File: src/rtl/fetch_unit.sv
// Instruction fetch: PC register, variable-latency imem handshake, held instruction with decode slices.
// Latency: ready -> instr_valid next cycle; commit -> new request next cycle. Stalls indefinitely in HOLD until commit.
module fetch_unit #(
  parameter logic [31:0] RESET_PC     = 32'h0000_0000,
  parameter int unsigned IMEM_TIMEOUT = 15
) (
  input  logic        clk,
  input  logic        rst_n,
  output logic        imem_req,
  output logic [31:0] imem_addr,
  input  logic        imem_ready,
  input  logic [31:0] imem_rdata,
  input  logic        commit,
  input  logic        PCSrc,
  input  logic [31:0] PCTarget,
  output logic        instr_valid,
  output logic [31:0] Instr,
  output logic [31:0] PC,
  output logic [31:0] PCPlus4,
  output logic [6:0]  op,
  output logic [2:0]  funct3,
  output logic        funct7b5,
  output logic        fetch_fault
);

  typedef enum logic [1:0] {
    ST_IDLE  = 2'd0,
    ST_FETCH = 2'd1,
    ST_HOLD  = 2'd2,
    ST_FAULT = 2'd3
  } state_t;

  localparam int CW = (IMEM_TIMEOUT > 0) ? $clog2(IMEM_TIMEOUT + 1) : 1;
  localparam logic [CW-1:0] CNT_LAST = (IMEM_TIMEOUT > 0) ? CW'(IMEM_TIMEOUT - 1) : '0;

  state_t        state, state_nxt;
  logic [31:0]   pc_q;
  logic [31:0]   instr_q;
  logic [31:0]   pc_plus4;
  logic [31:0]   next_pc;
  logic [CW-1:0] wait_cnt;
  logic          timeout_hit;
  logic          next_misaligned;

  assign pc_plus4        = pc_q + 32'd4;
  assign next_pc         = PCSrc ? PCTarget : pc_plus4;
  assign next_misaligned = (next_pc[1:0] != 2'b00);
  // The current not-ready cycle is the last one allowed; counter never exceeds TIMEOUT-1.
  assign timeout_hit     = (IMEM_TIMEOUT != 0) && (wait_cnt == CNT_LAST);

  always_ff @(posedge clk or negedge rst_n) begin
    if (!rst_n) begin
      state <= ST_IDLE;
    end else begin
      state <= state_nxt;
    end
  end

  always_comb begin
    state_nxt = state;
    case (state)
      ST_IDLE:  state_nxt = ST_FETCH;
      ST_FETCH: begin
        if (imem_ready) begin
          state_nxt = ST_HOLD;
        end else if (timeout_hit) begin
          state_nxt = ST_FAULT;
        end
      end
      ST_HOLD: begin
        if (commit) begin
          state_nxt = next_misaligned ? ST_FAULT : ST_FETCH;
        end
      end
      ST_FAULT: state_nxt = ST_FAULT;
      default:  state_nxt = ST_IDLE;
    endcase
  end

  always_comb begin
    imem_req    = 1'b0;
    instr_valid = 1'b0;
    fetch_fault = 1'b0;
    case (state)
      ST_FETCH: imem_req    = 1'b1;
      ST_HOLD:  instr_valid = 1'b1;
      ST_FAULT: fetch_fault = 1'b1;
      default:  ;
    endcase
  end

  // PC follows a misaligned commit too, so PC shows the faulting address.
  always_ff @(posedge clk or negedge rst_n) begin
    if (!rst_n) begin
      pc_q     <= RESET_PC;
      instr_q  <= 32'h0;
      wait_cnt <= '0;
    end else begin
      case (state)
        ST_FETCH: begin
          if (imem_ready) begin
            instr_q  <= imem_rdata;
            wait_cnt <= '0;
          end else if (!timeout_hit) begin
            wait_cnt <= wait_cnt + CW'(1);
          end
        end
        ST_HOLD: begin
          if (commit) begin
            pc_q     <= next_pc;
            wait_cnt <= '0;
          end
        end
        default: ;
      endcase
    end
  end

  assign imem_addr = pc_q;
  assign PC        = pc_q;
  assign PCPlus4   = pc_plus4;
  assign Instr     = instr_q;
  assign op        = instr_q[6:0];
  assign funct3    = instr_q[14:12];
  assign funct7b5  = instr_q[30];

endmodule

File: config.mk
export PLATFORM = ihp-sg13g2
export DESIGN_NAME = fetch_unit
export DESIGN_NICKNAME = d
export VERILOG_FILES = /design/src/rtl/fetch_unit.sv
export SDC_FILE = /design/constraint.sdc
export NUM_CORES = 1
export LEC_CHECK = 0
export BUFFER_PORTS_ARGS = -buffer_cell sg13g2_buf_2
export CAP_MARGIN = 20
export CELL_PAD_IN_SITES_DETAIL_PLACEMENT = 0
export CELL_PAD_IN_SITES_GLOBAL_PLACEMENT = 1
export CORE_MARGIN = 20
export CORE_UTILIZATION = 37
export DETAILED_ROUTE_END_ITERATION = 12
export PLACE_DENSITY_LB_ADDON = 0.3
export SETUP_SLACK_MARGIN = 0.5
export SLEW_MARGIN = 30
export SYNTH_ARGS = -nofsm -noshare
export SYNTH_HDL_FRONTEND = slang
export SYNTH_SLANG_ARGS = --single-unit
File: constraint.sdc
create_clock -name clk -period 1.65 [get_ports clk]
set_input_delay 0.2475 -clock clk [delete_from_list [all_inputs] [get_ports clk]]
set_output_delay 0.2475 -clock clk [all_outputs]
set_load 0.01 [all_outputs]
==> reports/summary.json, run 1 <==
{
  "yosysMostFrequentCell": "buf_1",
  "achievable-frequency_mhz": 584,
  "power.internal_mw": 5.64,
  "dr.pass1.iters": 4,
  "dieHeight_um": 184,
  "fin_util_pct": 55.2,
  "worstSetupStartpointType": "flop",
  "clock-sinks": 70,
  "slew_limit_fails": 0,
  "cts.htree.levels": 4,
  "type_of_the_most_critical_hold_path": "input pin to flop",
  "antenna_violating_nets_remaining": 0,
  "max-clock-path-buffers": 2,
  "synth.distinct_cells": 33,
  "drv_fanout": 1,
  "syn_area_um2": 7640,
  "leakagePower_nw": 642,
  "yosysTopAreaCellShare_pct": 44.9,
  "cts_hold_buffers": 0,
  "max_cap_violations": 0,
  "dp_hpwl_um": 17400,
  "worst_setup_path_end_kind": "flop",
  "yosysSeqAreaShare_pct": 44.9,
  "final-hold-violation-count": 0,
  "synth_seq_cells": 70,
  "ff_latch_area_um2": 3460,
  "slew_headroom_pct": 90.2,
  "yosys-top-cells-area": "dfrbpq_1 (45%), mux2_1 (9.5%), buf_1 (7.1%)",
  "grt_pass1_vias": 4368,
  "area_growth_synth_to_finish_pct": 44.9,
  "synth_area_leader_cell": "dfrbpq_1",
  "synth.avg_cell_area_um2": 16.3,
  "status": "finished, violations left",
  "rows": 37,
  "power_frac_clock_pct": 28.0,
  "coreArea_um2": 20100,
  "fin_crit_sh_pct": 104,
  "routedWlPerCell_um": 29.0,
  "post-route-worst-setup-slack_ns": -0.0610,
  "critPathKind": "flop to flop",
  "ios": 211,
  "place_area_um2": 9410,
  "endpoint_arrival_time_on_the_critical_path_ns": 1.86,
  "critPathRequiredTime_ns": 1.80,
  "io_buffer_count": 210,
  "cts_tree": "done",
  "gr-usage-all-layers_pct": 8.59,
  "synth.top_cells.by_count": "buf_1 (75), dfrbpq_1 (70), mux2_1 (40)",
  "timing.reg2reg.setup_slack_ns": -0.06,
  "multi_input_comb_area_um2": 3470,
  "postSynthNetCount": 538,
  "postLayoutCellArea_um2": 11100,
  "routed-via-count": 4283,
  "antennaDiodeCount": 0,
  "tightest_slew_ns": 0.246,
  "cts.root.buffer_cell": "buf_8",
  "wire_length_of_the_first_global_routing_pass_um": 32400,
  "tapcell.inserted": 0,
  "worst_clk_skew_ns": 0.00731,
  "num-fill-cells": 1155,
  "wirelength_um": 22500,
  "fin_total_pwr_mw": 7.66,
  "power.switching_fraction_pct": 26.3,
  "final_period_minus_worst_setup_slack_ns": 1.71,
  "failed_checks": "max-fanout violations, negative setup slack",
  "setup_viol_count_final": 12,
  "clk-insertion-delay-late_ns": 0.29,
  "num-nets-final": 833,
  "grt_start_max_net_pins": 17,
  "initial_core_util_pct": 38.1,
  "via_per_inst": 5.52,
  "hold-worst-slack_ns": 0.142,
  "worst_ir_drop_vdd_v": 0.00783,
  "worst_setup_hold_path_clk_slew_ns": 0.03,
  "p_per_area_nw_per_um2": 692,
  "fp.dieArea_um2": 33800,
  "rsz0062_at_grt": "yes",
  "detail_route.drc_violations": 0,
  "syn-instance-count": 469,
  "floorplan.die.width_um": 184,
  "gp_congestion": 0.601,
  "power.switching_mw": 2.01,
  "cts_buffer_count": 17,
  "critical_path_peak_fanout": 7,
  "drt_iter0_drc": 208,
  "combinationalPowerShare_pct": 28.2,
  "drive_above_1_share_pct": 39.2,
  "sequential_group_share_of_total_power_pct": 43.8,
  "dominantRegCellSynth": "dfrbpq_1",
  "synth-warning-count": 1,
  "antenna_found_initial": 0,
  "globalRouteOverflowTotal": 0
}
placed cells by master (no fill, tap or decap), types with 3 or more instances in the layout:
cell	instances
xor2_1	7
mux2_1	40
buf_2	238
buf_16	17
a22oi_1	12
a21oi_1	17
inv_1	26
nor4_2	8
dfrbpq_2	15
nand2b_1	13
nor2b_1	3
a221oi_1	7
o21ai_1	33
or4_1	3
and4_1	3
nor2_1	23
buf_8	8
nor3_1	6
nand2_1	25
dfrbpq_1	55
nor3_2	4
and2_1	8
buf_1	118
nand2_2	4
xnor2_1	22
nand3_1	21
nand3b_1	3
nor2b_2	3
nand4_1	9
or3_1	7
a21o_1	6
layer usage:
| layer | vias up | wire (um) | global-route usage, % | share of wire (%) |
|---|---|---|---|---|
| Metal4 | 0 | 404 | 0 | 1.8 |
| Metal2 | 1958 | 11300 | 20.5 | 50 |
| Metal3 | 90 | 10800 | 14.5 | 48 |
| Metal5 | - | 0 | 0 | 0 |
| Metal1 | 2235 | - | - | - |
area by class of cell:
class / instances / share of cell area [%]
Multi-Input combinational cell: 297 / 31.3
Sequential cell: 70 / 31.2
Timing Repair Buffer: 362 / 29.1
Clock buffer: 21 / 7.03
Inverter: 16 / 0.786
Clock inverter: 10 / 0.492
power by group through the flow:
stage          Clock (mW)  Sequential [mW]  Combinational, mW
2_1_floorplan           0             3.47              0.893
3_3_place_gp            0             3.38               2.06
3_5_place_dp            0             3.41               2.05
4_1_cts              2.17             3.37               2.16
5_1_grt              2.23             3.41               2.33
6_report             2.14             3.36               2.16
critical path, cell delays in order (launching register included):
cell	delay [ns]
dfrbpq_2	0.18
and4_1	0.18
nand3_1	0.14
buf_8	0.13
buf_16	0.08
nor3_2	0.14
buf_1	0.10
buf_1	0.06
buf_1	0.06
buf_1	0.07
buf_2	0.07
buf_1	0.06
buf_1	0.06
buf_1	0.06
and3_1	0.11
a221oi_1	0.08
cells by family (layout without fill, tap and decap cells):
logic type	after synthesis	count (layout)	share of synthesized area (%)
xor gates and xnor gates	29	29	5.51
muxes	40	40	9.50
DFF	70	70	44.9
buffers and inverters	102	409	10.3
AOI/OAI and AO/OA	75	75	9.97
and+or+nand+nor	153	153	19.9
registers in the layout, summed over array words and instances, names as in the netlist:
name	count
Instr	32
PC	32
state	2
wait_cnt	4
metrics by stage:
stage | TNS (ns) | setup slack (ns) | cells
floorplan | 0 | 0.204 | 469
global placement | 0 | 0.112 | 662
detailed placement | 0 | 0.0853 | 662
CTS | -0.553 | -0.0577 | 752
global route | -2.00 | -0.157 | 776
finish | -0.224 | -0.0610 | 776
path summary, 6_finish.rpt:
check                                  to  startpoint  depth (start not counted)
min in group asynchronous          PC[29]       rst_n                          1
worst max register to register     PC[22]       PC[2]                         15
worst min-delay path             state[0]  imem_ready                          2
worst min register to register  Instr[31]   Instr[31]                          1
worst max-delay path               PC[22]       PC[2]                         15
max in group asynchronous        Instr[5]       rst_n                          3
repair_timing:
item,4_1_cts,5_1_grt
resized for setup,43,14
setup buffers,59,24
setup endpoints to repair,85,65
cloned,0,0
pin swaps,30,27
(Power assumes the default switching activity.)
==> run 2, diff against run 1 <==
- GPL_TIMING_DRIVEN: default -> 0
==> run 2 against run 1 <==
The flow still finishes with violations (max-fanout violations, negative setup slack). Global-route usage increased by 0.78 points. Combinational power is 6% higher. Register-to-register slack worse by 0.25 ns. Sequential power grew 1%. Utilization increased by 3.0 points. Largest cell class is now buffers. Highest routed layer unchanged.
==> reports/summary.json, run 2 (synthesized netlist as in run 1, its figures left out) <==
{
  "setup.worst_path.start": "PC[2]",
  "cts_hold_buffers": 0,
  "wire_length_of_the_first_global_routing_pass_um": 34800,
  "ios": 211,
  "cts_buffer_count": 17,
  "grt_start_max_net_pins": 17,
  "setup_viol_count_final": 30,
  "dr_wl_metal4_um": 817,
  "clock-sinks": 70,
  "dp_hpwl_um": 18700,
  "final_period_minus_worst_setup_slack_ns": 1.98,
  "cts.root.buffer_cell": "buf_8",
  "hold-worst-slack_ns": 0.141,
  "worst_setup_path_end_kind": "primary output",
  "leakagePower_nw": 615,
  "numPlacedInstances": 713,
  "globalRouteOverflowTotal": 0,
  "route.layer.metal2.wl_um": 11800,
  "failed_checks": "max-fanout violations, negative setup slack",
  "regToRegEndpoint": "PC[27]",
  "fin_crit_sh_pct": 120,
  "slew_headroom_pct": 87.4,
  "r2r_cells": 21,
  "critPathRequiredTime_ns": 1.40,
  "clk-insertion-delay-late_ns": 0.30,
  "endpoint_arrival_time_on_the_critical_path_ns": 1.73,
  "worstSetupStartpointType": "flop",
  "type_of_the_most_critical_hold_path": "input pin to flop",
  "post-route-worst-setup-slack_ns": -0.331,
  "coreArea_um2": 20100,
  "slew_limit_fails": 0,
  "postLayoutCellArea_um2": 11700,
  "drv_fanout": 1,
  "num-nets-final": 874,
  "antenna_found_initial": 0,
  "route.metal3.wl_um": 11900,
  "max_cap_violations": 0,
  "gp_congestion": 0.592,
  "grt_pass1_vias": 4572,
  "fin_util_pct": 58.2,
  "cts_tree": "done",
  "detail_route.drc_violations": 0,
  "cts.htree.levels": 4,
  "antenna_violating_nets_remaining": 0,
  "dr.pass1.iters": 4,
  "cp-endpoint": "PCPlus4[29]",
  "num-fill-cells": 1116,
  "status": "finished, violations left",
  "tightest_slew_ns": 0.317,
  "fp.dieArea_um2": 33800,
  "multi_input_comb_area_um2": 3470,
  "max-clock-path-buffers": 2,
  "floorplan.die.width_um": 184,
  "gr-usage-all-layers_pct": 9.38,
  "initial_core_util_pct": 38.1,
  "dr_top_layer": "Metal4",
  "dieHeight_um": 184,
  "pre_cts_slack_ns": -0.523,
  "routed-via-count": 4583,
  "drive_above_1_share_pct": 38.0,
  "worst_clk_skew_ns": 0.0112,
  "antennaDiodeCount": 0,
  "via_per_inst": 5.60,
  "critPathKind": "flop to primary output",
  "place_area_um2": 9860,
  "final_cells": 818,
  "worst_setup_hold_path_clk_slew_ns": 0.03,
  "final-hold-violation-count": 0,
  "area_growth_synth_to_finish_pct": 52.8,
  "final_cell_mix": "buf_2 (235), buf_1 (144), dfrbpq_1 (62)",
  "wirelength_um": 24500,
  "ff_latch_area_um2": 3440,
  "mostFrequentLayoutCell": "buf_2",
  "rsz0062_at_grt": "yes",
  "timing.reg2reg.setup_slack_ns": -0.31,
  "routedWlPerCell_um": 29.9,
  "io_buffer_count": 210,
  "achievable-frequency_mhz": 505,
  "p_per_area_nw_per_um2": 672,
  "worst_ir_drop_vdd_v": 0.0114,
  "critical_path_peak_fanout": 4,
  "rows": 37,
  "drt_iter0_drc": 273,
  "timing.rr.start": "PC[2]",
  "tapcell.inserted": 0
}
-- run 2: cell count changes in the layout (fill, tap and decap cells not counted), sizes merged --
cell | previous run | this run
buf | 383 | 425
-- run 2: power by group --
part,total (mW),internal [mW],switching (mW)
registers,3.41,3.09,0.322
clock network,2.14,1.50,0.640
logic,2.29,1.21,1.08
-- run 2: timing repair --
action | CTS | global route
hold endpoints to repair | 0 | 0
setup buffers | 41 | 32
pin swaps | 9 | 21
gates resized for setup | 41 | 35
setup endpoints to repair | 87 | 79
-- run 2: cell type report --
| type | count | area share [%] |
|---|---|---|
| buffer | 86 | 7.21 |
| clock buffer | 22 | 6.73 |
| clock inverter | 10 | 0.466 |
| inverter | 16 | 0.746 |
| multi-input combinational | 297 | 29.7 |
| sequential | 70 | 29.5 |
| timing repair buffer | 317 | 25.6 |
-- run 2: through the flow --
stage          total power, mW  TNS, ns
4_1_cts                   7.81    -5.74
5_1_grt                   8.19    -9.72
2_1_floorplan             4.36        0
6_report                  7.84    -6.53
3_5_place_dp              5.60    -8.71
3_3_place_gp              5.55   -0.351
-- run 2: worst min path at each step --
stage,start,end,slack [ns],cells after the start
detailed placement,Instr[21],Instr[21],0.31,1
floorplan,wait_cnt[3],wait_cnt[3],0.29,2
CTS,imem_rdata[13],Instr[13],0.13,2
global route,imem_rdata[13],Instr[13],0.11,2
finish,imem_rdata[21],Instr[21],0.14,2
global placement,Instr[8],Instr[8],0.31,1
-- run 2: critical path, cell delays in order (launching register included) --
cell and delay [ns]:
dfrbpq_2 0.19, buf_8 0.07, and4_1 0.15, buf_8 0.09, buf_16 0.06, nand3_1 0.08
buf_4 0.10, buf_1 0.08, buf_8 0.08, or3_1 0.16, buf_8 0.08, nand2b_2 0.11
xnor2_1 0.10, buf_2 0.09
-- run 2: routing by layer --
layer	vias to the layer above	global-route usage (%)
Metal5	-	0
Metal4	0	0.215
Metal3	117	15.9
Metal2	2152	22.0
Metal1	2314	-
==> run 3, diff against run 2 <==
- CORE_UTILIZATION: 37 -> 40
- clock period: 1.65 -> 2.36 ns (I/O delays scaled with it)
==> run 3 against run 2 <==
The flow finishes with violations (max-fanout violations). Global-route usage is 0.38 points higher. Cell count is 1.6% lower. Worst hold slack better by 0.061 ns. Register-to-register slack better by 0.68 ns. Clock skew is 0.0061 ns lower. Highest routed layer unchanged.
==> reports/summary.json, run 3 (synthesized netlist as in run 1, its figures left out) <==
{
  "status": "finished, violations left",
  "failed_checks": "max-fanout violations",
  "final_period_minus_worst_setup_slack_ns": 2.02,
  "critPathRequiredTime_ns": 2.01,
  "rows": 35,
  "clk-insertion-delay-late_ns": 0.34,
  "antennaDiodeCount": 0,
  "num-fill-cells": 1049,
  "fin_crit_sh_pct": 85.8,
  "wire_length_of_the_first_global_routing_pass_um": 34000,
  "fin_total_pwr_mw": 4.78,
  "dp_hpwl_um": 18800,
  "endpoint_arrival_time_on_the_critical_path_ns": 1.67,
  "via_per_inst": 5.56,
  "max_stage_delay_ns": 0.19,
  "final-hold-violation-count": 0,
  "gr-usage-all-layers_pct": 9.75,
  "fp.dieArea_um2": 31800,
  "drt_iter0_drc": 239,
  "max-clock-path-buffers": 2,
  "cts.root.buffer_cell": "buf_4",
  "floorplan.die.width_um": 178,
  "dieHeight_um": 178,
  "path_buf_inv": 8,
  "achievable-frequency_mhz": 494,
  "groute.layer.metal4.usage_pct": 0.445,
  "io_buffer_count": 210,
  "worst_clk_skew_ns": 0.00510,
  "cts_tree": "done",
  "dr.pass1.iters": 4,
  "tapcell.inserted": 0,
  "critical_path_peak_fanout": 4,
  "grt.busiest_layer": "Metal2",
  "type_of_the_most_critical_hold_path": "input pin to flop",
  "worstSetupStartpointType": "flop",
  "ios": 211,
  "antenna_violating_nets_remaining": 0,
  "mostFrequentLayoutCell": "buf_2",
  "postLayoutCellArea_um2": 10900,
  "critPathTopFamily": "buffers and inverters",
  "antenna_found_initial": 0,
  "grt_pass1_vias": 4559,
  "setup_viol_count_final": 0,
  "grtUsagemetal3_pct": 15.2,
  "tightest_slew_ns": 0.321,
  "critical-path-slowest-cell": "dfrbpq_2",
  "drive_above_1_share_pct": 35.2,
  "pre_cts_slack_ns": 0.122,
  "clock-sinks": 70,
  "routed-via-count": 4479,
  "place_area_um2": 9790,
  "routedWlPerCell_um": 29.8,
  "cts.htree.levels": 4,
  "rsz0062_at_grt": "yes",
  "critical-path-top-cell-by-count": "buf_8",
  "drv_fanout": 1,
  "detail_route.drc_violations": 0,
  "final_cell_mix": "buf_2 (228), buf_1 (154), dfrbpq_1 (62)",
  "setup_tns_ns": 0,
  "globalRouteOverflowTotal": 0,
  "area_growth_synth_to_finish_pct": 43.3,
  "worst_ir_drop_vdd_v": 0.00448,
  "leakagePower_nw": 519,
  "grt_start_max_net_pins": 17,
  "slew_headroom_pct": 87.2,
  "slew_limit_fails": 0,
  "worst_setup_path_end_kind": "primary output",
  "cts_buffer_count": 17,
  "gp_congestion": 0.552,
  "post-route-worst-setup-slack_ns": 0.335,
  "initial_core_util_pct": 41.9,
  "wirelength_um": 24000,
  "critPathKind": "flop to primary output",
  "max_cap_violations": 0,
  "p_per_area_nw_per_um2": 437,
  "grt_use_metal2_pct": 24.5,
  "num-nets-final": 866,
  "coreArea_um2": 18200,
  "critical_path.cell_chain": "buf_8 > and4_1 > buf_8 > buf_16 > buf_1 > buf_8 > and3_1 > buf_8 > and3_1 > buf_2 > xnor2_1 > buf_2",
  "worst_setup_hold_path_clk_slew_ns": 0.03
}
run 3: path summary, 6_finish.rpt:
path                          endpoint  slack (ns)  cells after the start        start
max                        PCPlus4[12]        0.34                     12        PC[2]
min reg2reg                  Instr[25]        0.32                      1    Instr[25]
min in group asynchronous    Instr[15]        0.55                      3        rst_n
min                              PC[2]        0.20                      3  PCTarget[2]
max in group asynchronous    Instr[14]        1.00                      6        rst_n
max reg2reg                     PC[29]        0.37                     20        PC[2]
run 3: final cells by class:
cell class | count | area (um^2) | area share, %
flip-flops and latches | 70 | 3440 | 31.5
clock buffers | 17 | 392 | 3.58
repair buffers | 309 | 2780 | 25.4
inverters | 16 | 87.1 | 0.795
clock inverters | 10 | 54.4 | 0.497
plain buffers | 86 | 738 | 6.75
multi-input cells | 297 | 3450 | 31.5
run 3: power by group:
| group | internal, mW | switching (mW) |
|---|---|---|
| Combinational | 0.805 | 0.729 |
| Clock | 0.523 | 0.347 |
| Sequential | 2.16 | 0.218 |
| Total | 3.49 | 1.29 |
run 3: metrics by stage:
step | std cells | utilization [%] | hold WS (ns)
after floorplan | 469 | - | 0.286
after global placement | 679 | 52.4 | 0.305
after detailed placement | 713 | 53.7 | 0.309
after CTS | 794 | 59.3 | 0.184
after global routing | 805 | 60.1 | 0.177
final | 805 | 60.1 | 0.202
run 3: timing repair:
item                                    4_1_cts  5_1_grt
resized for setup                            30       13
setup buffers                                54       11
hold buffers                                  0        0
pin swaps                                    27        7
endpoints found under the setup margin       34       25
run 3: worst min-delay path, delay by kind of cell:
family / cells / cell delay [ns]
AND/OR/NAND/NOR: 2 / 0.09
buffers and inverters: 1 / 0.06
run 3: metal layers:
metal	share of wire, %	routed length, um
Metal2	53	12600
Metal5	0	0
Metal4	3.9	942
Metal3	43	10400
